## src/rtl/mem_arbiter.sv

```systemverilog
// Round-robin two-master arbiter for the shared 16x8 instruction/data memory.
// Optional lock/burst hold is built when MEM_ARB_LOCK_EN is defined.
module mem_arbiter #(
  parameter int ADDR_W    = 4,
  parameter int DATA_W    = 8,
  parameter int MAX_BURST = 4
) (
  input  logic              clk,
  input  logic              clr,
  input  logic              m0_req,
  input  logic              m1_req,
  input  logic              m0_write,
  input  logic              m1_write,
  input  logic [ADDR_W-1:0] m0_addr,
  input  logic [ADDR_W-1:0] m1_addr,
  input  logic [DATA_W-1:0] m0_wdata,
  input  logic [DATA_W-1:0] m1_wdata,
  input  logic              m0_lock,
  input  logic              m1_lock,
  output logic              m0_gnt,
  output logic              m1_gnt,
  output logic [DATA_W-1:0] m0_rdata,
  output logic [DATA_W-1:0] m1_rdata,
  output logic              m0_rvalid,
  output logic              m1_rvalid,
  output logic              mem_read,
  output logic              mem_write,
  output logic [ADDR_W-1:0] mem_addr,
  output logic [DATA_W-1:0] mem_wdata,
  input  logic [DATA_W-1:0] mem_rdata
);

  typedef enum logic [1:0] {IDLE, G0, G1} state_t;

  state_t r_state;
  state_t w_nextState;
  logic   r_last;
  logic   w_nextLast;
  logic   w_hold0;
  logic   w_hold1;

`ifdef MEM_ARB_LOCK_EN
  localparam int CNT_W = $clog2(MAX_BURST);

  logic [CNT_W-1:0] r_burstCnt;
  logic [CNT_W-1:0] w_nextBurstCnt;

  // A locked owner keeps the grant until it has had MAX_BURST cycles in a row.
  always_comb begin
    w_hold0        = (r_state == G0) && m0_req && m0_lock && (r_burstCnt < CNT_W'(MAX_BURST - 1));
    w_hold1        = (r_state == G1) && m1_req && m1_lock && (r_burstCnt < CNT_W'(MAX_BURST - 1));
    w_nextBurstCnt = (w_hold0 || w_hold1) ? r_burstCnt + 1'b1 : '0;
  end

  always_ff @(posedge clk or negedge clr) begin
    if (!clr) begin
      r_burstCnt <= '0;
    end else begin
      r_burstCnt <= w_nextBurstCnt;
    end
  end
`else
  logic w_unusedLock;

  assign w_unusedLock = ^{m0_lock, m1_lock, (MAX_BURST > 0)};
  assign w_hold0      = 1'b0;
  assign w_hold1      = 1'b0;
`endif

  always_comb begin
    w_nextState = IDLE;
    w_nextLast  = r_last;
    if (w_hold0) begin
      w_nextState = G0;
    end else if (w_hold1) begin
      w_nextState = G1;
    end else if (m0_req && m1_req) begin
      w_nextState = r_last ? G0 : G1;
    end else if (m0_req) begin
      w_nextState = G0;
    end else if (m1_req) begin
      w_nextState = G1;
    end
    if (w_nextState == G0) begin
      w_nextLast = 1'b0;
    end else if (w_nextState == G1) begin
      w_nextLast = 1'b1;
    end
  end

  // last resets to 1 so that master 0 wins the very first tie.
  always_ff @(posedge clk or negedge clr) begin
    if (!clr) begin
      r_state <= IDLE;
      r_last  <= 1'b1;
    end else begin
      r_state <= w_nextState;
      r_last  <= w_nextLast;
    end
  end

  assign m0_gnt = (r_state == G0);
  assign m1_gnt = (r_state == G1);

  // A granted master that has dropped req wastes the slot: no strobes at all.
  always_comb begin
    mem_read  = 1'b0;
    mem_write = 1'b0;
    mem_addr  = '0;
    mem_wdata = '0;
    case (r_state)
      G0: begin
        if (m0_req) begin
          mem_addr  = m0_addr;
          mem_wdata = m0_wdata;
          mem_write = m0_write;
          mem_read  = !m0_write;
        end
      end
      G1: begin
        if (m1_req) begin
          mem_addr  = m1_addr;
          mem_wdata = m1_wdata;
          mem_write = m1_write;
          mem_read  = !m1_write;
        end
      end
      default: begin
        mem_read  = 1'b0;
        mem_write = 1'b0;
      end
    endcase
  end

  always_ff @(posedge clk or negedge clr) begin
    if (!clr) begin
      m0_rdata  <= '0;
      m1_rdata  <= '0;
      m0_rvalid <= 1'b0;
      m1_rvalid <= 1'b0;
    end else begin
      m0_rvalid <= 1'b0;
      m1_rvalid <= 1'b0;
      if ((r_state == G0) && m0_req && !m0_write) begin
        m0_rdata  <= mem_rdata;
        m0_rvalid <= 1'b1;
      end
      if ((r_state == G1) && m1_req && !m1_write) begin
        m1_rdata  <= mem_rdata;
        m1_rvalid <= 1'b1;
      end
    end
  end

endmodule

```

## config.mk

```make
export PLATFORM = asap7
export DESIGN_NAME = mem_arbiter
export DESIGN_NICKNAME = d
export VERILOG_FILES = /design/src/rtl/mem_arbiter.sv
export SDC_FILE = /design/constraint.sdc
export NUM_CORES = 1
export LEC_CHECK = 0
export BUFFER_PORTS_ARGS = -buffer_cell BUFx4_ASAP7_75t_R
export CORE_MARGIN = 3
export CORE_UTILIZATION = 35
export CORNER = TC
export DETAILED_ROUTE_END_ITERATION = 7
export PLACE_DENSITY_LB_ADDON = 0.08
export SETUP_SLACK_MARGIN = 20.0
export SKIP_LAST_GASP = 1
export SLEW_MARGIN = 30
export SYNTH_ARGS = -nofsm -noshare
export SYNTH_HDL_FRONTEND = slang
export SYNTH_SLANG_ARGS = --single-unit
```

## constraint.sdc

```tcl
# times in ps, capacitances in fF
create_clock -name clk -period 280 [get_ports clk]
set_input_delay 56 -clock clk [delete_from_list [all_inputs] [get_ports clk]]
set_output_delay 56 -clock clk [all_outputs]
set_load 2 [all_outputs]
```

### Word level (Yosys, flattened, before mapping)

Cells that the tools add are included.

* flip-flop bits (word level): 21
* logic and storage cells: 38

* equal/unequal tests: 4
* muxes and demuxes: 20
* reduce and logical (&&, ||, !) cells: 8

Operator list (count)
* $mux 8: 2
* $pmux 8 s2: 1
* $mux 1: 8
* $mux 2: 4
* $mux 4: 2
* $pmux 4 s2: 1
* $logic_and 1x1->1: 5
* $eq 2x1->1 const B: 2
* $eq 2x2->1 const B: 2
* $pmux 1 s2: 2
* $logic_not 1->1: 2
* $reduce_bool 2->1: 1

### Longest topological paths before layout

Gate-level depths: netlist of the first run.

* depth in word-level cells: 6
* mapped depth: 5
* mapped depth without buffers: 4

### Least setup slack after synthesis of the first run

OpenSTA, ideal clock, no wires.

* path type: reg2out
* start point: register r_state[0]
* end point: output mem_addr[0]
* arrival time: 189.8 ps
* required time: 224.0 ps
* setup slack: 34.2 ps
* cell stages (with the launch flop): 5
* cell sequence: DFFASRHQNx1 > INVx1 > AND2x2 > BUFx2 > AO32x1

* longest elaborated chain between the ends: 2

Ends and longest elaborated chain
* start: declaration: line 35 `state_t r_state;`
* start signal: assignment: line 97 `r_state <= w_nextState;`
* $eq 2x2->1 / $eq 2x1->1 (equally long branches): line 111 `case (r_state)`
* $pmux 4 s2 (*): line 111
* end: declaration: line 28 `output logic [ADDR_W-1:0] mem_addr,`

Mark *: on every way between the ends. The rest lies on a longest branch, timed or not.

### Worst setup path after layout of the first run

* start point: register r_state[1]
* end point: output mem_wdata[2]

* longest elaborated chain between the ends: 2

Ends and longest elaborated chain
* $eq 2x2->1 / $eq 2x1->1 (equally long branches): line 111
* $pmux 8 s2 (*): line 111
* end: declaration: line 29 `output logic [DATA_W-1:0] mem_wdata,`

Marked as above.

==> reports/results.tsv, run 1 <==
metric	value	unit
cts_tree	done	
finalInstanceArea	27.8	µm²
final_cell_mix	BUFx4 (56), INVx1 (21), DFFASRHQNx1 (21), TIEHIx1 (21)	
clk_pin_slew	34	ps
multi_input_area	7.46	µm²
drc_errors	0	
violations	setup timing	
drv_slew	0	
fill_cells	257	
crit_arrival	233	ps
slew_headroom	0.838	
initial_core_util	0.374	
routed-via-count	1579	
grt_pass1_wl	865	µm
min_path_type	input port to async pin	
synthFlopType	DFFASRHQNx1	
antenna_left	0	
core.rowCount	24	
core	44.4	µm²
worst_clock_skew	3.25	ps
fin_crit_sh	1.03	
worstPathMaxFanout	8	
cts_htree_levels	1	
routed_wl	597	µm
hpwl	524	µm
power-per-cell-area	10100	mW/mm²
cts-root-buf	BUFx2	
synth_top_area_share	0.479	
antennaDiodeCount	0	
cts_buffer_depth	2	
io_pins	74	
layout-drive-gt1-share	0.514	
dr.pass1.iters	4	
layout_commonest_cell	BUFx4	
gr-total-overflow	0	
avgViaCountPerCell	5.85	
die_h	12.9	µm
synth_cell_types	18	
track_usage	0.0428	
drt_iter0_markers	89	
numPortBuffers	71	
grt_max_degree	23	
place_area	26.1	µm²
tritoncts.num_buffers	3	
netlist_area	16.6	µm²
ys.warnings.count	1	
finalCriticalPeriod	289	ps
cts_sinks	21	
dieArea	166	µm²
finalNetCount	263	
holdBufCountCts	0	
worst_slack	-8.82	ps
place_congestion	0.503	
die_w	12.9	µm
register_area	7.96	µm²
grt_pass1_vias	1576	
synth_area_leaders	DFFASRHQNx1 (48%), AND2x2 (9.5%), AO32x1 (9.1%)	
cellLeakagePower	23.9	nW
crit_type	flop to primary output	
peakVddDrop	2.76	mV
synthArstFlopShare	1.00	
whs	9.31	ps
routedWlPerCell	2.21	µm
tightest_slew	51.8	ps
ys_seq_area_frac	0.479	
yosysTopAreaCell	DFFASRHQNx1	
cp-end-kind	primary output	
start_kind	flop	
critPathRequiredTime	224	ps
ys_ff_latch	21	
rsz0062_at_grt	true	
setup_viol	15	
syn2layout_area_growth	67.5	%
status	finished with violations	
hold_violations	0	
max_freq	3460	MHz
max-cap-violations	0	
syn_avg_cell_area	0.135	µm²
synthCells	123	
insertion_delay	46	ps
## sequential cells by signal, indices dropped and copies added (netlist names)
name,count
m1_rdata,8
r_last,1
m0_rvalid,1
r_state,2
m0_rdata,8
m1_rvalid,1
## final cells by class
cell class / instances / area share
Timing Repair Buffer: 82 / 0.310
Inverter: 24 / 0.0419
Multi-Input combinational cell: 70 / 0.268
Tie cell: 21 / 0.0330
Sequential cell: 21 / 0.286
Tap cell: 48 / 0.0503
Clock buffer: 4 / 0.0105
## worst max-delay path, stage by stage, from the launching register on
cell,delay (ps)
DFFASRHQNx1,72
INVx2,18
BUFx6f,23
AND2x2,20
AO32x1,32
BUFx4f,21
## synthesized netlist by cell type (2+ instances only)
cell,n
AND5x1,6
DFFASRHQNx1,21
OA21x2,4
BUFx2,6
INVx1,22
OR5x2,2
AO21x1,14
AO32x1,13
AND2x2,18
NAND2x1,3
AND3x1,7
## what timing repair did
action | 4_1_cts | 5_1_grt
gates cloned | 0 | 0
gates resized for setup | 26 | 4
hold endpoints to repair | 0 | 0
setup buffers | 5 | 0
setup endpoints to repair | 16 | 16
pin swaps | 5 | 2
## through the flow
stage / total power [mW] / utilization / worst slack (ps) / instances / setup TNS, ps
global placement: 0.235 / 0.588 / 27.1 / 261 / 0
global route: 0.291 / 0.626 / -14.9 / 270 / -201
CTS: 0.282 / 0.622 / -8.47 / 270 / -103
finish: 0.280 / 0.626 / -8.82 / 270 / -107
floorplan: 0.171 / - / 34.2 / 143 / 0
detailed placement: 0.236 / 0.588 / 25.4 / 261 / 0
## kinds of logic (layout without fill, tap and decap cells)
family / after synthesis / count (layout) / share of synthesized area
simple gates: 38 / 38 / 0.218
compound gates: 32 / 32 / 0.196
buf+inv: 31 / 110 / 0.104
flops: 21 / 21 / 0.479
other cells: 1 / 21 / 0.00263
## final timing paths
path | start | endpoint | slack, ps | cells after the start
max | r_state[1] | mem_wdata[2] | -9 | 5
min reg2reg | r_last | r_last | 60 | 1
max in group asynchronous | clr | r_last | 232 | 1
min in group clk | m0_req | r_last | 27 | 2
max reg2reg | r_state[0] | m0_rdata[1] | 58 | 5
min | clr | m1_rvalid | 9 | 1
## metal layers
| layer | vias up | wire length, µm | global-route usage |
|---|---|---|---|
| M6 | 0 | 0 | 0 |
| M5 | 0 | 110 | 0.0447 |
| M7 | - | 0 | 0 |
| M1 | 604 | - | - |
| M2 | 800 | 156 | 0.0614 |
| M3 | 119 | 256 | 0.0773 |
| M4 | 56 | 74 | 0.0311 |
## where the power goes
part / switching [mW] / total (mW) / internal [mW]
registers: 0.00660 / 0.105 / 0.0981
clock network: 0.0256 / 0.0402 / 0.0146
logic: 0.0588 / 0.135 / 0.0761
No activity file was read; power rests on OpenSTA's default activity.
==> run 2: changes to the inputs <==
- CORE_ASPECT_RATIO: not set -> 0.5
==> reports/results.tsv, run 2 (same netlist as run 1, synthesis figures left out) <==
metric	value	unit	change
grt_max_degree	23		unchanged
worst_clock_skew	4.43	ps	was 3.25 ps
antenna_left	0		unchanged
tightest_slew	55.3	ps	was 51.8 ps
finalNetCount	262		was 263
core.rowCount	17		was 24
layout-drive-gt1-share	0.511		was 0.514
finalNonFillerCells	255		was 270
drt_iter0_markers	33		was 89
setup_viol	14		was 15
fill_cells	251		was 257
core	44.6	µm²	was 44.4 µm²
layout_commonest_cell	BUFx4		unchanged
rr_worst_depth	6		was 5
cts_tree	done		unchanged
dieArea	171	µm²	was 166 µm²
final_cell_mix	BUFx4 (69), INVx1 (21), DFFASRHQNx1 (21), TIEHIx1 (21), AND2x2 (15)		was BUFx4 (56), INVx1 (21), DFFASRHQNx1 (21), TIEHIx1 (21)
min_path_type	input port to async pin		unchanged
critPathRequiredTime	224	ps	about the same
syn2layout_area_growth	61.5	%	was 67.5%
dr.pass1.iters	4		unchanged
power.switching	90.8	µW	was 91.0 µW
io_pins	74		unchanged
cts_htree_levels	1		unchanged
routedWlPerCell	2.22	µm	was 2.21 µm
r2r_start	r_state[1]		was r_state[0]
cts_sinks	21		unchanged
rrSetupSlack	60	ps	was 58 ps
whs	6.48	ps	was 9.31 ps
routed-via-count	1550		was 1579
hold_violations	0		unchanged
die_w	15.7	µm	was 12.9 µm
max_freq	3450	MHz	was 3460 MHz
clk_pin_slew	37	ps	was 34 ps
cellLeakagePower	22.9	nW	was 23.9 nW
cts_buffer_depth	2		unchanged
tritoncts.num_buffers	3		unchanged
gr-total-overflow	0		unchanged
pwr-share-comb	0.451		was 0.482
numPortBuffers	71		unchanged
initial_core_util	0.373		was 0.374
violations	setup timing		unchanged
worst_slack	-9.55	ps	was -8.82 ps
die_h	10.9	µm	was 12.9 µm
r2r_end	m0_rdata[0]		was m0_rdata[1]
finalCriticalPeriod	290	ps	was 289 ps
slew_headroom	0.827		was 0.838
swShare	0.314		was 0.325
rsz0062_at_grt	true		unchanged
max-cap-violations	0		unchanged
worstPathMaxFanout	13		was 8
hpwl	490	µm	was 524 µm
peakVddDrop	3.93	mV	was 2.76 mV
grt_pass1_vias	1504		was 1576
top_regs	m0_rdata (8), m1_rdata (8), r_state (2)		unchanged
start_kind	flop		unchanged
crit_arrival	234	ps	was 233 ps
track_usage	0.0394		was 0.0428
p_total	289	µW	was 280 µW
insertion_delay	48	ps	was 46 ps
crit_type	flop to primary output		unchanged
pwr-share-clk	0.187		was 0.144
dp.cells	247		was 261
antennaDiodeCount	0		unchanged
fin_crit_sh	1.03		about the same
status	finished with violations		unchanged
avgViaCountPerCell	6.08		was 5.85
drc_errors	0		unchanged
intPower	198	µW	was 189 µW
cp-end-kind	primary output		unchanged
place_congestion	0.509		was 0.503
seqPwrFrac	0.361		was 0.374
drv_slew	0		unchanged
grt_pass1_wl	835	µm	was 865 µm
power-per-cell-area	10800	mW/mm²	was 10100 mW/mm²
routed_wl	567	µm	was 597 µm
cts-root-buf	BUFx2		unchanged
-- run 2: cell count changes in the layout (fill, tap and decap cells not counted), moves of 7 or more --
cell	before	now
AND2x2	8	15
AND2x4	10	3
BUFx4	56	69
BUFx4f	14	1
-- run 2: layout make-up --
type	instances	area [µm²]	share of cell area
clock buffers	4	0.423	0.0158
well taps	34	0.991	0.0369
repair buffers	81	8.33	0.310
multi-input cells	70	7.06	0.263
tie cells	21	0.919	0.0342
flip-flops and latches	21	7.96	0.297
inverters	24	1.17	0.0435
-- run 2: repair_timing --
item / in CTS / in global routing
cloned: 0 / 0
setup buffers: 4 / 0
hold buffers: 0 / 0
gates resized for setup: 7 / 4
endpoints found under the setup margin: 15 / 16
pin swaps: 2 / 0
-- run 2: worst max-delay path by stage --
| stage | startpoint | endpoint | slack, ps | cells past startpoint |
|---|---|---|---|---|
| global placement | r_state[0] | mem_read | 28 | 4 |
| detailed placement | r_state[0] | mem_write | 26 | 3 |
| finish | r_state[1] | mem_wdata[3] | -10 | 5 |
| floorplan | r_state[0] | mem_addr[0] | 34 | 4 |
| CTS | r_state[1] | mem_wdata[3] | -8 | 5 |
| global route | r_state[1] | mem_wdata[2] | -18 | 5 |
-- run 2: worst max-delay path, stage by stage, from the launching register on --
cell and delay [ps]:
DFFASRHQNx1 70, INVx2 13, BUFx6f 22, AND2x2 22, AO32x1 29, BUFx4 28
-- run 2: metrics by stage --
stage / setup WS, ps / cell area, µm² / TNS, ps / util
after global placement: 28.0 / 25.7 / 0 / 0.575
after global routing: -17.8 / 26.8 / -229 / 0.602
after detailed placement: 26.1 / 25.7 / 0 / 0.575
after CTS: -8.36 / 26.7 / -104 / 0.598
final: -9.55 / 26.8 / -120 / 0.602
after floorplan: 34.2 / 17.5 / 0 / -
-- run 2: power by group through the flow --
| stage | Combinational, mW | Clock, mW | Sequential, mW |
|---|---|---|---|
| 6_report | 0.130 | 0.0541 | 0.104 |
| 3_3_place_gp | 0.127 | 0 | 0.107 |
| 5_1_grt | 0.138 | 0.0565 | 0.105 |
| 2_1_floorplan | 0.0639 | 0 | 0.107 |
| 3_5_place_dp | 0.128 | 0 | 0.107 |
| 4_1_cts | 0.132 | 0.0543 | 0.104 |
-- run 2: per-layer routing --
metal | routed length (µm) | part of all wire | up-vias | global-route usage
M6 | 0 | 0 | 0 | 0
M5 | 70 | 0.12 | 0 | 0.0321
M3 | 216 | 0.38 | 105 | 0.0628
M1 | - | - | 602 | -
M4 | 116 | 0.20 | 48 | 0.0426
M2 | 164 | 0.29 | 795 | 0.0617
M7 | 0 | 0 | - | 0
==> run 3: changes to the inputs <==
- CORE_UTILIZATION: 35 -> 45
==> reports/results.tsv, run 3 (same netlist as run 1, synthesis figures left out) <==
metric	value	unit	change
final_cell_mix	BUFx4 (69), INVx1 (21), DFFASRHQNx1 (21), TIEHIx1 (21), AND2x2 (15)		unchanged
rsz0062_at_grt	true		unchanged
layout_commonest_cell	BUFx4		unchanged
drc_errors	0		unchanged
status	finished with violations		unchanged
finalInstanceArea	26.6	µm²	was 26.8 µm²
finalCriticalPeriod	297	ps	was 290 ps
crit_arrival	241	ps	was 234 ps
hold_violations	0		unchanged
cellLeakagePower	22.7	nW	was 22.9 nW
utilization	0.769		was 0.602
insertion_delay	48	ps	about the same
crit_type	flop to primary output		unchanged
cts_tree	done		unchanged
critPathRequiredTime	224	ps	about the same
place_area	25.6	µm²	was 25.7 µm²
slew_headroom	0.825		was 0.827
grt_pass1_vias	1484		was 1504
layout-drive-gt1-share	0.509		was 0.511
max_freq	3370	MHz	was 3450 MHz
hpwl	490	µm	about the same
setup_viol	15		was 14
drv_slew	0		unchanged
power-per-cell-area	10800	mW/mm²	about the same
syn2layout_area_growth	59.8	%	was 61.5%
numPortBuffers	71		unchanged
cts_htree_levels	1		unchanged
gr-total-overflow	0		unchanged
dr.pass1.iters	3		was 4
routed-via-count	1609		was 1550
top_regs	m0_rdata (8), m1_rdata (8), r_state (2)		unchanged
p_total	288	µW	was 289 µW
rrSetupSlack	55	ps	was 60 ps
tritoncts.num_buffers	3		unchanged
cts-root-buf	BUFx2		unchanged
dp.cells	243		was 247
die_w	14.6	µm	was 15.7 µm
cp-end-kind	primary output		unchanged
core.rowCount	15		was 17
place_congestion	0.543		was 0.509
dr_wl_m3	244	µm	was 216 µm
start_kind	flop		unchanged
tightest_slew	56.0	ps	was 55.3 ps
routed_wl	574	µm	was 567 µm
routedWlPerCell	2.30	µm	was 2.22 µm
cts_sinks	21		unchanged
fill_cells	174		was 251
multi_input_area	7.06	µm²	unchanged
grt_pass1_wl	834	µm	was 835 µm
antennaDiodeCount	0		unchanged
drt_iter0_markers	49		was 33
fin_crit_sh	1.06		was 1.03
cts_buffer_depth	2		unchanged
clk_pin_slew	37	ps	about the same
worstPathMaxFanout	13		unchanged
holdBufCountCts	0		unchanged
worst_slack	-16.9	ps	was -9.55 ps
grt_max_degree	23		unchanged
dieArea	150	µm²	was 171 µm²
avgViaCountPerCell	6.44		was 6.08
finalNetCount	261		was 262
track_usage	0.0450		was 0.0394
antenna_left	0		unchanged
initial_core_util	0.481		was 0.373
peakVddDrop	2.69	mV	was 3.93 mV
min_path_type	input port to async pin		unchanged
finalNonFillerCells	250		was 255
core	34.6	µm²	was 44.6 µm²
violations	setup timing		unchanged
register_area	7.96	µm²	unchanged
die_h	10.3	µm	was 10.9 µm
worst_clock_skew	5.40	ps	was 4.43 ps
io_pins	74		unchanged
wl_m4	95	µm	was 116 µm
wl_m2	153	µm	was 164 µm
max-cap-violations	0		unchanged
[run 3: stage by stage]
| step | TNS [ps] | setup WS, ps | hold WS [ps] |
|---|---|---|---|
| after CTS | -165 | -13.0 | 8.11 |
| final | -221 | -16.9 | 7.41 |
| after global placement | 0 | 27.2 | 61.5 |
| after detailed placement | 0 | 25.7 | 62.2 |
| after global routing | -309 | -22.7 | 6.69 |
| after floorplan | 0 | 34.2 | 29.3 |
[run 3: final timing paths]
path	to	start	depth (start not counted)
worst min-delay path	m1_rdata[3]	clr	1
worst max-delay path	mem_addr[2]	r_state[0]	4
max in group asynchronous	r_last	clr	1
worst max register to register	m0_rdata[0]	r_state[0]	5
worst min register to register	r_last	r_last	1
min in group clk	r_last	m0_req	2
[run 3: area by class of cell]
cell class	instances	share of cell area
sequential	21	0.300
tie	21	0.0346
timing repair buffer	80	0.307
inverter	24	0.0445
tap	30	0.0329
clock buffer	4	0.0159
multi-input combinational	70	0.266
[run 3: timing repair]
item,in CTS,in global routing
endpoints found under the setup margin,16,16
gates resized for setup,11,0
setup buffers,3,0
pin swaps,1,0
hold endpoints to repair,0,0
cloned,0,0
[run 3: layer usage]
metal	vias up	global-route usage	part of all wire
M7	-	0	0
M6	0	0	0
M5	0	0.0380	0.14
M4	50	0.0372	0.17
M3	130	0.0795	0.43
M2	829	0.0705	0.27
M1	600	-	-
[run 3: critical path, stage by stage, from the launching register on]
cell	delay (ps)
DFFASRHQNx1	77
INVx1	21
AND2x4	31
AO32x1	35
BUFx4	28
[run 3: report_power, final]
part	switching, mW	leakage, nW	internal [mW]
logic	0.0566	18.6	0.0729
clock network	0.0275	0.512	0.0260
registers	0.00680	3.54	0.0980
total	0.0909	22.7	0.197
